**src/rtl/mem_access_ctrl.sv**
```systemverilog
// Load/store data-memory access controller: one request at a time onto a word-addressed,
// byte-enabled bus with ack handshake, plus misalignment rejection and bus timeout abort.
module mem_access_ctrl #(
   parameter int unsigned TIMEOUT_CYCLES = 255
) (
   input  logic        clk,
   input  logic        rst,
   input  logic        reqValid,
   output logic        reqReady,
   input  logic [31:0] reqAddr,
   input  logic [31:0] reqWdata,
   input  logic [1:0]  memOp,
   input  logic [1:0]  memSize,
   output logic        busReq,
   output logic        busWe,
   output logic [31:0] busAddr,
   output logic [31:0] busWdata,
   output logic [3:0]  busBe,
   input  logic        busAck,
   input  logic [31:0] busRdata,
   output logic [31:0] addr,
   output logic [31:0] rawDout,
   output logic        readValid,
   output logic [1:0]  memOpOut,
   output logic [1:0]  memSizeOut,
   output logic        storeDone,
   output logic        misalign,
   output logic        timeout
);

   typedef enum logic [1:0] {
      ST_IDLE = 2'd0,
      ST_BUS  = 2'd1,
      ST_RESP = 2'd2,
      ST_ERR  = 2'd3
   } state_t;

   localparam logic [1:0] OP_LOAD  = 2'b01;
   localparam logic [1:0] OP_STORE = 2'b10;
   localparam logic [1:0] SZ_BYTE  = 2'b00;
   localparam logic [1:0] SZ_HALF  = 2'b01;
   localparam logic [1:0] SZ_WORD  = 2'b10;
   localparam logic [7:0] WAIT_LAST = 8'(TIMEOUT_CYCLES - 1);

   function automatic logic is_misaligned(input logic [1:0] size, input logic [1:0] lo);
      logic bad;
      case (size)
         SZ_BYTE: bad = 1'b0;
         SZ_HALF: bad = lo[0];
         SZ_WORD: bad = (lo != 2'b00);
         default: bad = 1'b1;
      endcase
      return bad;
   endfunction

   function automatic logic [3:0] byte_enables(input logic [1:0] size, input logic [1:0] lo);
      logic [3:0] be;
      case (size)
         SZ_BYTE: be = 4'b0001 << lo;
         SZ_HALF: be = lo[1] ? 4'b1100 : 4'b0011;
         SZ_WORD: be = 4'b1111;
         default: be = 4'b0000;
      endcase
      return be;
   endfunction

   // Stores replicate the datum across every lane it could occupy; loads drive zero.
   function automatic logic [31:0] store_data(input logic [1:0] op, input logic [1:0] size,
                                              input logic [31:0] wdata);
      logic [31:0] d;
      if (op != OP_STORE) begin
         d = 32'h0000_0000;
      end else begin
         case (size)
            SZ_BYTE: d = {4{wdata[7:0]}};
            SZ_HALF: d = {2{wdata[15:0]}};
            SZ_WORD: d = wdata;
            default: d = 32'h0000_0000;
         endcase
      end
      return d;
   endfunction

   state_t      state_q, state_d;
   logic [7:0]  cnt_q, cnt_d;
   logic [31:0] addr_q, addr_d;
   logic [1:0]  op_q, op_d;
   logic [1:0]  size_q, size_d;
   logic [3:0]  be_q, be_d;
   logic [31:0] wdata_q, wdata_d;
   logic        we_q, we_d;
   logic [31:0] raw_q, raw_d;
   logic        req_ready_q, req_ready_d;
   logic        bus_req_q, bus_req_d;
   logic        read_valid_q, read_valid_d;
   logic        store_done_q, store_done_d;
   logic        misalign_q, misalign_d;
   logic        timeout_q, timeout_d;
   logic        accept_s;
   logic        op_valid_s;

   assign op_valid_s = (memOp == OP_LOAD) || (memOp == OP_STORE);
   assign accept_s   = reqValid && (state_q == ST_IDLE) && op_valid_s;

   // State register
   always_ff @(posedge clk or posedge rst) begin
      if (rst) begin
         state_q <= ST_IDLE;
      end else begin
         state_q <= state_d;
      end
   end

   // Next-state logic
   always_comb begin
      state_d = state_q;
      case (state_q)
         ST_IDLE: begin
            if (accept_s) begin
               state_d = is_misaligned(memSize, reqAddr[1:0]) ? ST_ERR : ST_BUS;
            end else begin
               state_d = ST_IDLE;
            end
         end
         ST_BUS: begin
            if (busAck) begin
               state_d = (op_q == OP_LOAD) ? ST_RESP : ST_IDLE;
            end else if (cnt_q == WAIT_LAST) begin
               state_d = ST_IDLE;
            end else begin
               state_d = ST_BUS;
            end
         end
         ST_RESP: state_d = ST_IDLE;
         ST_ERR:  state_d = ST_IDLE;
         default: state_d = ST_IDLE;
      endcase
   end

   // Output decode; every output is registered so it follows the state it belongs to
   always_comb begin
      req_ready_d  = (state_d == ST_IDLE);
      bus_req_d    = (state_d == ST_BUS);
      read_valid_d = (state_d == ST_RESP);
      misalign_d   = (state_d == ST_ERR);
      store_done_d = (state_q == ST_BUS) && busAck && (op_q == OP_STORE);
      timeout_d    = (state_q == ST_BUS) && !busAck && (cnt_q == WAIT_LAST);
   end

   // Request capture, wait counter and read-data capture
   always_comb begin
      addr_d  = addr_q;
      op_d    = op_q;
      size_d  = size_q;
      be_d    = be_q;
      wdata_d = wdata_q;
      we_d    = we_q;
      raw_d   = raw_q;
      cnt_d   = cnt_q;
      if (accept_s) begin
         addr_d  = reqAddr;
         op_d    = memOp;
         size_d  = memSize;
         be_d    = byte_enables(memSize, reqAddr[1:0]);
         wdata_d = store_data(memOp, memSize, reqWdata);
         we_d    = (memOp == OP_STORE);
         cnt_d   = 8'd0;
      end else if (state_q == ST_BUS) begin
         if (busAck) begin
            raw_d = (op_q == OP_LOAD) ? busRdata : raw_q;
         end else begin
            cnt_d = cnt_q + 8'd1;
         end
      end else begin
         cnt_d = cnt_q;
      end
   end

   // Datapath registers
   always_ff @(posedge clk or posedge rst) begin
      if (rst) begin
         cnt_q   <= 8'd0;
         addr_q  <= 32'h0000_0000;
         op_q    <= 2'b00;
         size_q  <= 2'b00;
         be_q    <= 4'b0000;
         wdata_q <= 32'h0000_0000;
         we_q    <= 1'b0;
         raw_q   <= 32'h0000_0000;
      end else begin
         cnt_q   <= cnt_d;
         addr_q  <= addr_d;
         op_q    <= op_d;
         size_q  <= size_d;
         be_q    <= be_d;
         wdata_q <= wdata_d;
         we_q    <= we_d;
         raw_q   <= raw_d;
      end
   end

   // Control output registers
   always_ff @(posedge clk or posedge rst) begin
      if (rst) begin
         req_ready_q  <= 1'b1;
         bus_req_q    <= 1'b0;
         read_valid_q <= 1'b0;
         store_done_q <= 1'b0;
         misalign_q   <= 1'b0;
         timeout_q    <= 1'b0;
      end else begin
         req_ready_q  <= req_ready_d;
         bus_req_q    <= bus_req_d;
         read_valid_q <= read_valid_d;
         store_done_q <= store_done_d;
         misalign_q   <= misalign_d;
         timeout_q    <= timeout_d;
      end
   end

   assign reqReady   = req_ready_q;
   assign busReq     = bus_req_q;
   assign busWe      = we_q;
   assign busAddr    = {addr_q[31:2], 2'b00};
   assign busWdata   = wdata_q;
   assign busBe      = be_q;
   assign addr       = addr_q;
   assign rawDout    = raw_q;
   assign readValid  = read_valid_q;
   assign memOpOut   = op_q;
   assign memSizeOut = size_q;
   assign storeDone  = store_done_q;
   assign misalign   = misalign_q;
   assign timeout    = timeout_q;

endmodule

```
**config.mk**
```make
export PLATFORM = ihp-sg13g2
export DESIGN_NAME = mem_access_ctrl
export DESIGN_NICKNAME = d
export VERILOG_FILES = /design/src/rtl/mem_access_ctrl.sv
export SDC_FILE = /design/constraint.sdc
export NUM_CORES = 1
export LEC_CHECK = 0
export BUFFER_PORTS_ARGS = -buffer_cell sg13g2_buf_2
export CAP_MARGIN = 20
export CORE_MARGIN = 20
export CORE_UTILIZATION = 53
export DETAILED_ROUTE_END_ITERATION = 8
export PLACE_DENSITY = 0.87
export SLEW_MARGIN = 25
export SYNTH_ARGS = -nofsm -noshare
export SYNTH_HDL_FRONTEND = slang
export SYNTH_SLANG_ARGS = --single-unit
export TNS_END_PERCENT = 5
```
**constraint.sdc**
```tcl
create_clock -name clk -period 5.6 [get_ports clk]
set_input_delay 0.84 -clock clk [delete_from_list [all_inputs] [get_ports clk]]
set_output_delay 0.84 -clock clk [all_outputs]
set_load 0.02 [all_outputs]
```
### After elaboration in Yosys (flattened, before gate mapping)

Cells that the tools add are included.

* bits in registers: 121
* bits of input ports: 104
* word-level logic and storage cells: 65
* output and inout port bits: 143

* reduce and logical (&&, ||, !) cells: 16
* shift operators: 1
* equality and inequality tests: 15
* add/subtract/negate cells: 1
* bitwise operators: 1
* multiplexer cells: 16

Operators with widths (count)
* one-hot mux 32 bit (3 select lines): 1
* 2-to-1 mux 32 bit: 1
* 2-to-1 mux 8 bit: 3
* == test 2 bit, second input constant: 7
* one-hot mux 4 bit (3 select lines): 1
* == test 2 x 1 -> 1 bit, second input constant: 5
* adder 8 x 1 -> 8 bit, second input constant: 1
* == test 8 bit, second input constant: 1
* 2-to-1 mux 2 bit: 4
* logical AND 1 bit: 6
* logical NOT 2 bit: 3
* one-hot mux 2 bit (3 select lines): 1
* 2-to-1 mux 4 bit: 1
* AND reduction 4 bit: 1
* nonzero test 2 bit: 2
* << shifter 1 x 2 -> 4 bit, first input constant: 1
* 2-to-1 mux 1 bit: 3
* one-hot mux 1 bit (3 select lines): 1
* inequality test 2 x 1 -> 1 bit, second input constant: 1
* inequality test 2 bit, second input constant: 1
* AND reduction 2 bit: 1
* OR reduction 2 bit: 1
* logical NOT 1 bit: 1
* logical OR 1 bit: 1
* inverter 1 bit: 1

### Depth between registers and ports, before layout

Gate-level depths: netlist (run 1).

* depth after elaboration: 9
* depth in mapped cells: 7
* gate-level depth less buffers: 4

### Least setup slack after synthesis (run 1)

OpenSTA, ideal clock, no wires.

* kind: input -> register
* start point: input port busAck
* end point: register raw_q[10], in the netlist rawDout[10]
* stages on the path: 5
* slack: 4.060 ns
* path buffers: 2
* arrival: 1.418 ns
* setup time: 0.122 ns
* required time: 5.478 ns
* path through: nand3b_1 > nor3_1 > buf_4 > buf_8 > mux2_1

* longest elaborated chain between the ends: 1

Ends and longest elaborated chain
* start, declared: RTL line 19 `input logic busAck,`
* AND reduction 4 bit (no source line)
* end signal, assigned: RTL line 198 `raw_q <= raw_d;`
* end, declared: RTL line 92 `logic [31:0] raw_q, raw_d;`

No other way between the ends.
A chain may end at the register's enable or synchronous reset.

### Worst setup path in the final report (run 1)

* start point: input port memOp[0]
* end point: register addr_q[16], in the netlist addr[16]

* longest elaborated chain between the ends: 3
* elaborated cells on any way between the ends: 4
* classes of those cells: 2 x eq/ne; 2 x reduce/logical

Ends and longest elaborated chain
* start, declared: RTL line 12 `input logic [1:0] memOp,`
* == test 2 x 1 -> 1 bit / == test 2 bit (equally long branches): RTL line 102 `assign op_valid_s = (memOp == OP_LOAD) || (memOp == OP_STORE);`
* logical OR 1 bit (*): RTL line 102
* logical AND 1 bit (*): RTL line 103 `assign accept_s = reqValid && (state_q == ST_IDLE) && op_valid_s;`
* end signal, assigned: RTL line 192 `addr_q <= addr_d;`
* end, declared: RTL line 86 `logic [31:0] addr_q, addr_d;`

Every way passes the cells marked *; elsewhere a longest branch is shown, timed or not.

==> out/results.tsv, run 1 <==
stage	metric	value	unit
run_status	status	finished, violations left	
run_status	failing checks	fanout limit	
critical_path	Critical Path RT	5.89	ns
clock_tree	CTS Hold Bufs	0	
timing	setup_tns	0	ns
timing	clk_skew	0.0171	ns
clock_tree	CTS tree	done	
die	Initial Util	54.6	%
clock_tree	CTS root buf	buf_4	
grt	Total GRT Usage	11.0	%
synth	simple-gate portion of the synthesized area	9.87	%
clock_tree	deepest clock path buffer count	3	
clock_tree	PostCTS Resize Cnt	0	
clock_tree	CTS sink cnt	121	
synth	flop and latch count out of synthesis	121	
critical_path	CP Cell Sequence	buf_2 -> xor2_1 -> nand3_1 -> buf_1 -> buf_1 -> buf_1 -> buf_1 -> mux2_1	
synth	most common flop cell mapped by yosys	dfrbpq_1	
pwr	Final Power	2.78	mW
synth	post-synthesis mux area share	11.9	%
grt	first-pass GRT wire length	37.6	mm
die	chip width	176	um
final_layout	Fillers	734	
final_layout	ratio of cells with drive above 1 in the final layout	38.9	%
route	TritonRoute pass-1 iters	4	
pwr	Power Internal	2.09	mW
critical_path	Worst path max stage delay	0.44	ns
timing	final worst slack	3.45	ns
synth	xor/xnor cell area share of the yosys netlist	1.34	%
clock_tree	worst skew pair latency	0.43	ns
synth	post-synthesis cell type count	29	
critical_path	Worst Setup End Kind	flip-flop	
placed_design	post-DP HPWL	19.5	mm
die	cell row count	35	
synth	Yosys warning count	1	
critical_path	CP most frequent cell	buf_1	
route	final wirelength	25.8	mm
critical_path	CP max FO	8	
synth	sequential share of the synthesized area	60.6	%
flow_run	max cap viols	0	
die	die area	30900	um2
placed_design	RD Place Congestion	0.623	
route	DRC viols	0	
final_layout	commonest non-fill, non-tap cell in the layout	buf_2	
placed_design	Port Buffers	244	
synth	post-synthesis instance total	480	
synth	Post-Syn Area	9780	um2
grt	remaining global-route overflow	0	
critical_path	type of origin of the critical path	input port	
grt	vias in the first global route	4643	
timing	Slew Viols, Final	0	
timing	Fin. Hold Viols	0	
final_layout	diode count	0	
placed_design	placed cell area	11700	um2
hold_path	worst hold path type	flip-flop to flip-flop	
clock_tree	CTS Buf Count	49	
timing	max-fanout violation count	1	
final_layout	Final Cell Area	12600	um2
synth	Yosys top cell area share	60.6	%
timing	Final period util	38.4	%
synth	main combinational cell family by area after synthesis	multiplexers	
timing	fmax	0.465	GHz
pwr	PwrDens	221	nW/um2
die	core area	17900	um2
route	Vias	4602	
final_layout	Final #Nets	868	
pwr	LEAKAGE	440	nW
synth	compound-gate portion of the synthesized area	8.73	%
clock_tree	Post-CTS Setup Bufs	0	
critical_path	critical path class	input port to flip-flop	
die	chip height	176	um
final_layout	commonest non-fill, non-tap cells in the layout	buf_2, dfrbpq_1, mux2_1	
die	# Taps	0	
die	io pins	247	
route	Iteration-0 DRC Markers	164	
timing	Final setup viols	0	
timing	Worst-Margin Slew	0.478	ns
placed_design	pre-CTS setup slack	3.15	ns
timing	crit path time final	2.15	ns
route	DR WL/cell	33.6	um
pwr	Max VDD drop	0.00912	V
synth	Mapped Avg Cell Area	20.4	um2
route	final antenna-violating net count	0	
pwr	switching share of total power	24.8	%
pwr	share of power burned in the clock network	25.1	%
route	drt via density	5.98	
grt	initial antenna violation count	0	
timing	Hold WS	0.285	ns
synth	cell taking the most area after synthesis	dfrbpq_1	
clock_tree	H-tree levels	5	
timing	relative slew slack	80.9	%
critical_path	Slowest cell on crit path	nand3_1	
critical_path	Critical Path AT	2.45	ns
pwr	P_sw	692	uW
timing	unrepaired setup endpoints after global routing	false	
pwr	Logic pwr share	20.6	%
synth	synth top area cells	dfrbpq_1, mux2_1, a21oi_1, o21ai_1, nand2_1	
clock_tree	clock-pin slew on the worst setup and hold paths	0.03	ns
grt	largest net degree at the start of global routing	17	
pwr	Seq pwr share	54.2	%
final_layout	area delta synth->final	29.1	%
[synth_stat cells (2+ instances only)]
cell type    n
nand3_1     12
nor4_1       3
nor3_1      10
inv_1       19
and2_1       5
or2_1        5
dfrbpq_1   121
buf_4       12
buf_2        8
nor2_1      12
a22oi_1      8
nor2_2       3
nand2_1     45
mux2_1      64
o21ai_1     37
nand2b_1    11
a21o_1       4
a21oi_1     42
buf_1       37
buf_8        5
nor2b_1      2
xnor2_1      8
[final timing paths]
kind / start / end / slack, ns / cells after the start
worst max-delay path: memOp[0] / addr[16] / 3.45 / 8
worst min-delay path: busWdata[24] / busWdata[24] / 0.28 / 2
worst max register to register: state_q[0] / addr[16] / 3.82 / 7
worst min register to register: busWdata[24] / busWdata[24] / 0.28 / 2
max in group asynchronous: rst / rawDout[2] / 3.68 / 6
min in group asynchronous: rst / addr[20] / 0.78 / 2
[power by group through the flow]
stage | clock, mW | sequential, mW | combinational, mW
2_1_floorplan | 0 | 1.60 | 0.230
3_5_place_dp | 0 | 1.51 | 0.568
4_1_cts | 0.703 | 1.51 | 0.578
6_report | 0.700 | 1.51 | 0.575
3_3_place_gp | 0 | 1.51 | 0.556
5_1_grt | 0.748 | 1.52 | 0.607
[kinds of logic (layout without fill, tap and decap cells)]
group	Yosys count	after routing
other cells	1	2
mux	64	64
simple gates	113	113
flops	121	121
buf+inv	81	369
compound gates	91	91
xor+xnor	9	9
[state kept, by name, indices dropped and copies added (netlist names), 2 cells and up]
signal / flops
busWdata: 32
cnt_q: 8
state_q: 2
rawDout: 32
addr: 32
memOpOut: 2
memSizeOut: 2
busBe: 4
[cell type report]
| class | count | area (um2) | share of cell area, % |
|---|---|---|---|
| clock buffer | 49 | 856 | 6.78 |
| multi-input combinational | 277 | 3110 | 24.6 |
| timing repair buffer | 294 | 2580 | 20.4 |
| tie | 2 | 14.5 | 0.115 |
| clock inverter | 7 | 38.1 | 0.302 |
| sequential | 121 | 5930 | 46.9 |
| inverter | 19 | 103 | 0.819 |
[through the flow]
stage,util [%],std cells
floorplan,-,481
global placement,65.5,713
detailed placement,65.5,713
CTS,70.5,769
global route,70.5,769
finish,70.5,769
[metal layers]
| layer | vias up | GRT usage [%] | wire [um] |
|---|---|---|---|
| Metal1 | 2268 | - | - |
| Metal2 | 2217 | 27.5 | 13400 |
| Metal3 | 113 | 17.4 | 11800 |
| Metal4 | 4 | 0.264 | 573 |
| Metal5 | - | 0 | 42 |
[worst max-delay path, delay by kind of cell]
kind	cells	cell delay, ns
muxes	1	0.17
and+or+nand+nor	1	0.44
buffers and inverters	5	0.81
xor gates and xnor gates	1	0.18
Note: power is estimated with default switching activity, not from simulation.
==> inputs of run 2 (changes only) <==
Settings changed: CORE_UTILIZATION 53 to 44, PLACE_DENSITY 0.87 to 0.76.
Clock period 5.6 ns to 1.8 ns, I/O delays scaled along.
==> run 2 against run 1 <==
Against the previous run: the flow still finishes with violations (fanout limit); cell count rose by 0.65%; wire length is 3.0% lower; worst setup slack got worse by 2.9 ns; non-clock buffer count grew 5; global-route usage decreased by 1.8 points; clock power increased to 5.3 times the previous value; sequential share of layout area decreased by 2.5 points; combinational power grew to 3.1 times the previous value; count of clock-buffer cells in the layout is the same; utilization shrank 8.1 points; power grew to 3.6 times the previous value; critical endpoint is now rawDout[13]; highest routed layer is now Metal4.
==> out/results.tsv, run 2 (synthesized netlist as in run 1, its figures left out) <==
stage	metric	value	unit	change
clock_tree	CTS sink cnt	121		unchanged
critical_path	worst r2r src	state_q[0]		
grt	remaining global-route overflow	0		unchanged
timing	relative slew slack	87.8	%	+6.9 points
hold_path	Worst Hold Depth	2		unchanged
pwr	Max VDD drop	0.00741	V	-19%
clock_tree	deepest clock path buffer count	3		unchanged
critical_path	Critical Path RT	2.04	ns	-3.85 ns
timing	Final period util	71.8	%	
route	DR WL/cell	32.4	um	-3.6%
die	cell row count	38		+8.6%
hold_path	worst hold path type	input port to flip-flop		
final_layout	area occupied by multi-input gates	3110	um2	unchanged
clock_tree	PostCTS Resize Cnt	0		unchanged
critical_path	worst r2r dst	rawDout[13]		
run_status	status	finished, violations left		
die	core area	21400	um2	+19%
final_layout	Fillers	987		+34%
timing	max-fanout violation count	1		unchanged
placed_design	RD Place Congestion	0.628		+0.85%
run_status	failing checks	fanout limit		
final_layout	Final #Nets	873		+0.58%
timing	Worst-Margin Slew	0.305	ns	-0.173 ns
critical_path	Worst path max stage delay	0.25	ns	-0.19 ns
critical_path	R2R depth	5		-2
critical_path	CP Cell Sequence	nand3b_1 -> nor3_1 -> buf_4 -> buf_1 -> mux2_1		
die	Initial Util	45.8	%	-8.9 points
die	die area	35800	um2	+16%
route	wire length on Metal2	12.6	mm	-6.6%
pwr	LEAKAGE	625	nW	+42%
grt	GR Layer Usage Metal2	21.4	%	-6.1 points
clock_tree	CTS Buf Count	49		unchanged
route	DRC viols	0		unchanged
final_layout	ratio of cells with drive above 1 in the final layout	39.4	%	+0.52 points
final_layout	area delta synth->final	36.4	%	
critical_path	number of buffers and inverters on the critical path	2		-3
timing	Fin. Hold Viols	0		unchanged
critical_path	Worst Setup End Kind	flip-flop		
critical_path	Slowest cell on crit path	nor3_1		
final_layout	Final Cell Area	13300	um2	+5.7%
route	DR WL Metal4	210	um	-63%
clock_tree	CTS tree	done		
pwr	PwrDens	760	nW/um2	+240%
placed_design	post-DP HPWL	19.4	mm	-0.60%
grt	vias in the first global route	4676		+0.71%
final_layout	diode count	0		unchanged
hold_path	worst hold path startpoint	memOp[0]		
critical_path	type of origin of the critical path	flip-flop		
timing	Slew Viols, Final	0		unchanged
clock_tree	H-tree levels	5		unchanged
die	chip height	189	um	+7.5%
grt	initial antenna violation count	0		unchanged
route	DR WL Metal3	12.3	mm	+4.5%
timing	fmax	0.774	GHz	
critical_path	Top delay family on crit path	buffers and inverters		
route	final wirelength	25.1	mm	-3.0%
grt	first-pass GRT wire length	36.7	mm	-2.4%
final_layout	commonest non-fill, non-tap cells in the layout	buf_2, dfrbpq_1, mux2_1		
die	chip width	189	um	+7.5%
clock_tree	CTS Hold Bufs	0		unchanged
clock_tree	clock-pin slew on the worst setup and hold paths	0.02	ns	about the same
timing	setup_tns	0	ns	unchanged
route	final antenna-violating net count	0		unchanged
hold_path	hold worst-path end	busWe		
final_layout	commonest non-fill, non-tap cell in the layout	buf_2		
die	io pins	247		unchanged
route	Vias	4338		-5.7%
route	Iteration-0 DRC Markers	187		+14%
timing	clk_skew	0.00629	ns	-0.0108 ns
final_layout	Seq. cell area	5930	um2	unchanged
placed_design	placed cell area	11800	um2	+0.62%
clock_tree	CTS root buf	buf_8		
placed_design	Port Buffers	244		unchanged
grt	Total GRT Usage	9.20	%	-1.8 points
flow_run	max cap viols	0		unchanged
timing	Final setup viols	0		unchanged
grt	global route hottest layer	Metal2		
critical_path	CP max FO	8		unchanged
clock_tree	Post-CTS Setup Bufs	0		unchanged
route	drt via density	5.60		-6.3%
grt	largest net degree at the start of global routing	17		unchanged
final_layout	Post-Layout Cell Count	774		+0.65%
route	TritonRoute pass-1 iters	4		unchanged
die	# Taps	0		unchanged
placed_design	placed cell count	718		+0.70%
grt	grt Metal4 use	0	%	-0.26 points
critical_path	Critical Path AT	1.53	ns	-0.92 ns
grt	GR Util Metal3	16.0	%	-1.4 points
critical_path	critical path class	flip-flop to flip-flop		
timing	crit path time final	1.29	ns	
critical_path	FF-to-FF setup slack	0.51	ns	-3.31 ns
timing	unrepaired setup endpoints after global routing	false		
clock_tree	worst skew pair latency	0.36	ns	-0.07 ns
==> run 2: changes by cell type in the layout (fill, tap and decap cells not counted), sizes merged <==
cell	before	now
buf	343	348
==> run 2: worst reg2reg max path, stage delays in order (launching register included) <==
cell,delay (ns)
dfrbpq_1,0.20
nand3b_1,0.12
nor3_1,0.25
buf_4,0.22
buf_1,0.17
mux2_1,0.21
==> run 2: per-layer routing <==
metal	part of all wire (%)	vias up
Metal5	0	-
Metal1	-	2283
Metal3	49	49
Metal4	0.84	0
Metal2	50	2006
==> run 2: how the worst max path moves through the flow <==
stage	start	endpoint	cells past startpoint
3_3_place_gp	memOp[1]	busWdata[10]	8
6_report	state_q[0]	rawDout[13]	5
2_1_floorplan	rst	addr[0]	1
4_1_cts	state_q[1]	rawDout[13]	5
5_1_grt	state_q[1]	rawDout[13]	5
3_5_place_dp	memOp[1]	busWdata[28]	8
==> run 2: report_power, final <==
part,switching [mW],internal (mW)
Combinational,1.01,0.755
Clock,1.04,2.64
Sequential,0.255,4.44
==> run 2: cell type report <==
type	count	area share (%)
multi-input combinational	277	23.3
tie	2	0.109
clock buffer	49	11.3
inverter	19	0.788
clock inverter	7	0.285
sequential	121	44.4
timing repair buffer	299	19.8
==> run 2: through the flow <==
stage               util (%)  total power, mW  hold WS [ns]  setup slack (ns)
finish                  62.5             10.1        0.0945             0.507
global route            62.5             10.5        0.0676             0.410
CTS                     62.5             10.2        0.0690             0.499
detailed placement      55.2             6.47         0.279             0.385
global placement        55.2             6.44         0.273             0.445
floorplan                  -             5.69         0.297             0.261
==> inputs of run 3 (changes only) <==
Settings changed: CORE_UTILIZATION 44 to 49, PLACE_DENSITY 0.76 to 0.81.
Clock period 1.8 ns to 1.3 ns, I/O delays scaled along.
==> run 3 against run 2 <==
Against the previous run: via count increased by 8.8%; non-clock buffer count increased by 7; largest power group unchanged; highest routed layer is now Metal5; first-iteration DRC count increased by 48%; clock power increased by 40%; global-route usage increased by 1.7 points; the flow still finishes with violations (fanout limit); count of clock-buffer cells in the layout unchanged; critical endpoint is now addr[6].
==> out/results.tsv, run 3 (synthesized netlist as in run 1, its figures left out) <==
stage	metric	value	unit	change
run_status	status	finished, violations left		
run_status	failing checks	fanout limit		
die	chip width	181	um	-4.1%
timing	setup_tns	0	ns	unchanged
clock_tree	CTS tree	done		
critical_path	type of origin of the critical path	input port		
clock_tree	deepest clock path buffer count	3		unchanged
hold_path	Worst Hold Depth	2		unchanged
placed_design	post-DP HPWL	19.7	mm	+1.7%
route	final antenna-violating net count	0		unchanged
timing	Final period util	95.2	%	
grt	initial antenna violation count	0		unchanged
grt	Total GRT Usage	10.9	%	+1.7 points
critical_path	Critical Path RT	1.54	ns	-0.50 ns
placed_design	Port Buffers	244		unchanged
clock_tree	worst skew pair latency	0.36	ns	about the same
critical_path	worst r2r src	state_q[1]		
final_layout	ratio of cells with drive above 1 in the final layout	40.3	%	+0.93 points
clock_tree	CTS root buf	buf_8		
final_layout	Final Cell Area	13500	um2	+0.94%
clock_tree	H-tree levels	5		unchanged
critical_path	Worst path max stage delay	0.37	ns	+0.12 ns
route	Vias	4719		+8.8%
hold_path	worst hold path type	input port to flip-flop		
final_layout	area delta synth->final	37.7	%	
clock_tree	Post-CTS Setup Bufs	0		unchanged
flow_run	max cap viols	0		unchanged
grt	remaining global-route overflow	0		unchanged
timing	unrepaired setup endpoints after global routing	false		
clock_tree	clock-pin slew on the worst setup and hold paths	0.03	ns	about the same
critical_path	critical path class	input port to flip-flop		
die	Initial Util	50.9	%	+5.2 points
critical_path	Worst Setup End Kind	flip-flop		
pwr	Max VDD drop	0.00647	V	-13%
route	Iteration-0 DRC Markers	277		+48%
timing	fmax	0.808	GHz	
final_layout	Fillers	780		-21%
pwr	PwrDens	1060	nW/um2	+39%
critical_path	Slowest cell on crit path	dlygate4sd3_1		
route	DRC viols	0		unchanged
route	drt via density	6.04		+7.8%
placed_design	RD Place Congestion	0.617		-1.9%
critical_path	R2R depth	5		unchanged
critical_path	CP max FO	8		unchanged
grt	first-pass GRT wire length	39.7	mm	+8.3%
final_layout	area occupied by multi-input gates	3110	um2	unchanged
route	final wirelength	27.4	mm	+9.1%
route	TritonRoute pass-1 iters	4		unchanged
final_layout	commonest non-fill, non-tap cells in the layout	buf_2, dfrbpq_1, mux2_1		
die	core area	19200	um2	-10%
timing	relative slew slack	89.0	%	+1.2 points
die	# Taps	0		unchanged
timing	Worst-Margin Slew	0.275	ns	-0.0301 ns
die	die area	32900	um2	-8.1%
final_layout	Final #Nets	880		+0.80%
timing	Fin. Hold Viols	0		unchanged
timing	clk_skew	0.0111	ns	+0.00482 ns
placed_design	placed cell area	11900	um2	+0.75%
timing	Slew Viols, Final	0		unchanged
timing	Final setup viols	0		unchanged
grt	largest net degree at the start of global routing	17		unchanged
hold_path	worst hold path startpoint	busRdata[3]		
critical_path	CP Cell Sequence	dlygate4sd3_1 -> buf_2 -> xor2_1 -> nand3_1 -> buf_4 -> buf_1 -> mux2_1		
route	DR WL/cell	35.0	um	+8.1%
clock_tree	CTS Buf Count	49		unchanged
die	io pins	247		unchanged
critical_path	CP Launch Point	memOp[0]		
grt	vias in the first global route	4802		+2.7%
critical_path	Critical Path AT	1.48	ns	-0.05 ns
die	cell row count	36		-5.3%
final_layout	diode count	0		unchanged
clock_tree	CTS sink cnt	121		unchanged
die	chip height	181	um	-4.1%
timing	max-fanout violation count	1		unchanged
final_layout	Seq. cell area	5930	um2	unchanged
timing	crit path time final	1.24	ns	
final_layout	commonest non-fill, non-tap cell in the layout	buf_2		
pwr	LEAKAGE	494	nW	-21%
[run 3: final timing paths]
kind / to / slack (ns)
worst max register to register: rawDout[4] / 0.10
worst max-delay path: addr[6] / 0.06
worst min register to register: busWdata[16] / 0.28
max in group asynchronous: addr[16] / 0.82
min in group asynchronous: addr[29] / 0.07
worst min-delay path: rawDout[3] / 0.02
[run 3: repair_timing]
item	4_1_cts	5_1_grt
hold buffers	1	1
endpoints found under the hold margin	1	1
endpoints found under the setup margin	0	12
resized for setup	0	2
[run 3: final cells by class]
class | instances | share of cell area, %
clock inverter | 7 | 0.283
sequential | 121 | 44.0
multi-input combinational | 277 | 23.1
tie | 2 | 0.108
clock buffer | 49 | 11.2
inverter | 19 | 0.808
timing repair buffer | 306 | 20.5
[run 3: per-stage QoR]
| stage | instances | setup WS, ns | hold WS (ns) | total power, mW | utilization, % |
|---|---|---|---|---|---|
| after floorplan | 481 | 0.373 | 0.277 | 7.86 | - |
| after global placement | 723 | 0.118 | 0.274 | 8.92 | 61.9 |
| after detailed placement | 723 | 0.0802 | 0.278 | 9.00 | 61.9 |
| after CTS | 780 | 0.0610 | 0.000764 | 14.2 | 70.1 |
| after global routing | 781 | 0.0136 | 0.00221 | 14.6 | 70.2 |
| final | 781 | 0.0628 | 0.0231 | 14.2 | 70.2 |
[run 3: critical path, delay by kind of cell]
kind / cells / cell delay (ns)
muxes: 1 / 0.19
buffers and inverters: 4 / 0.79
xor gates and xnor gates: 1 / 0.13
and+or+nand+nor: 1 / 0.16
[run 3: routing by layer]
metal	global-route usage [%]	up-vias	share of wire [%]	routed length, um
Metal1	-	2291	-	-
Metal2	26.6	2261	50	13700
Metal3	17.8	165	47	12800
Metal4	0.163	2	3.1	859
Metal5	0	-	0.018	5
[run 3: report_power, final]
part	total (mW)	internal (mW)	switching [mW]
Combinational	2.54	1.07	1.47
Sequential	6.54	6.15	0.389
Clock	5.14	3.65	1.49
Total	14.2	10.9	3.35
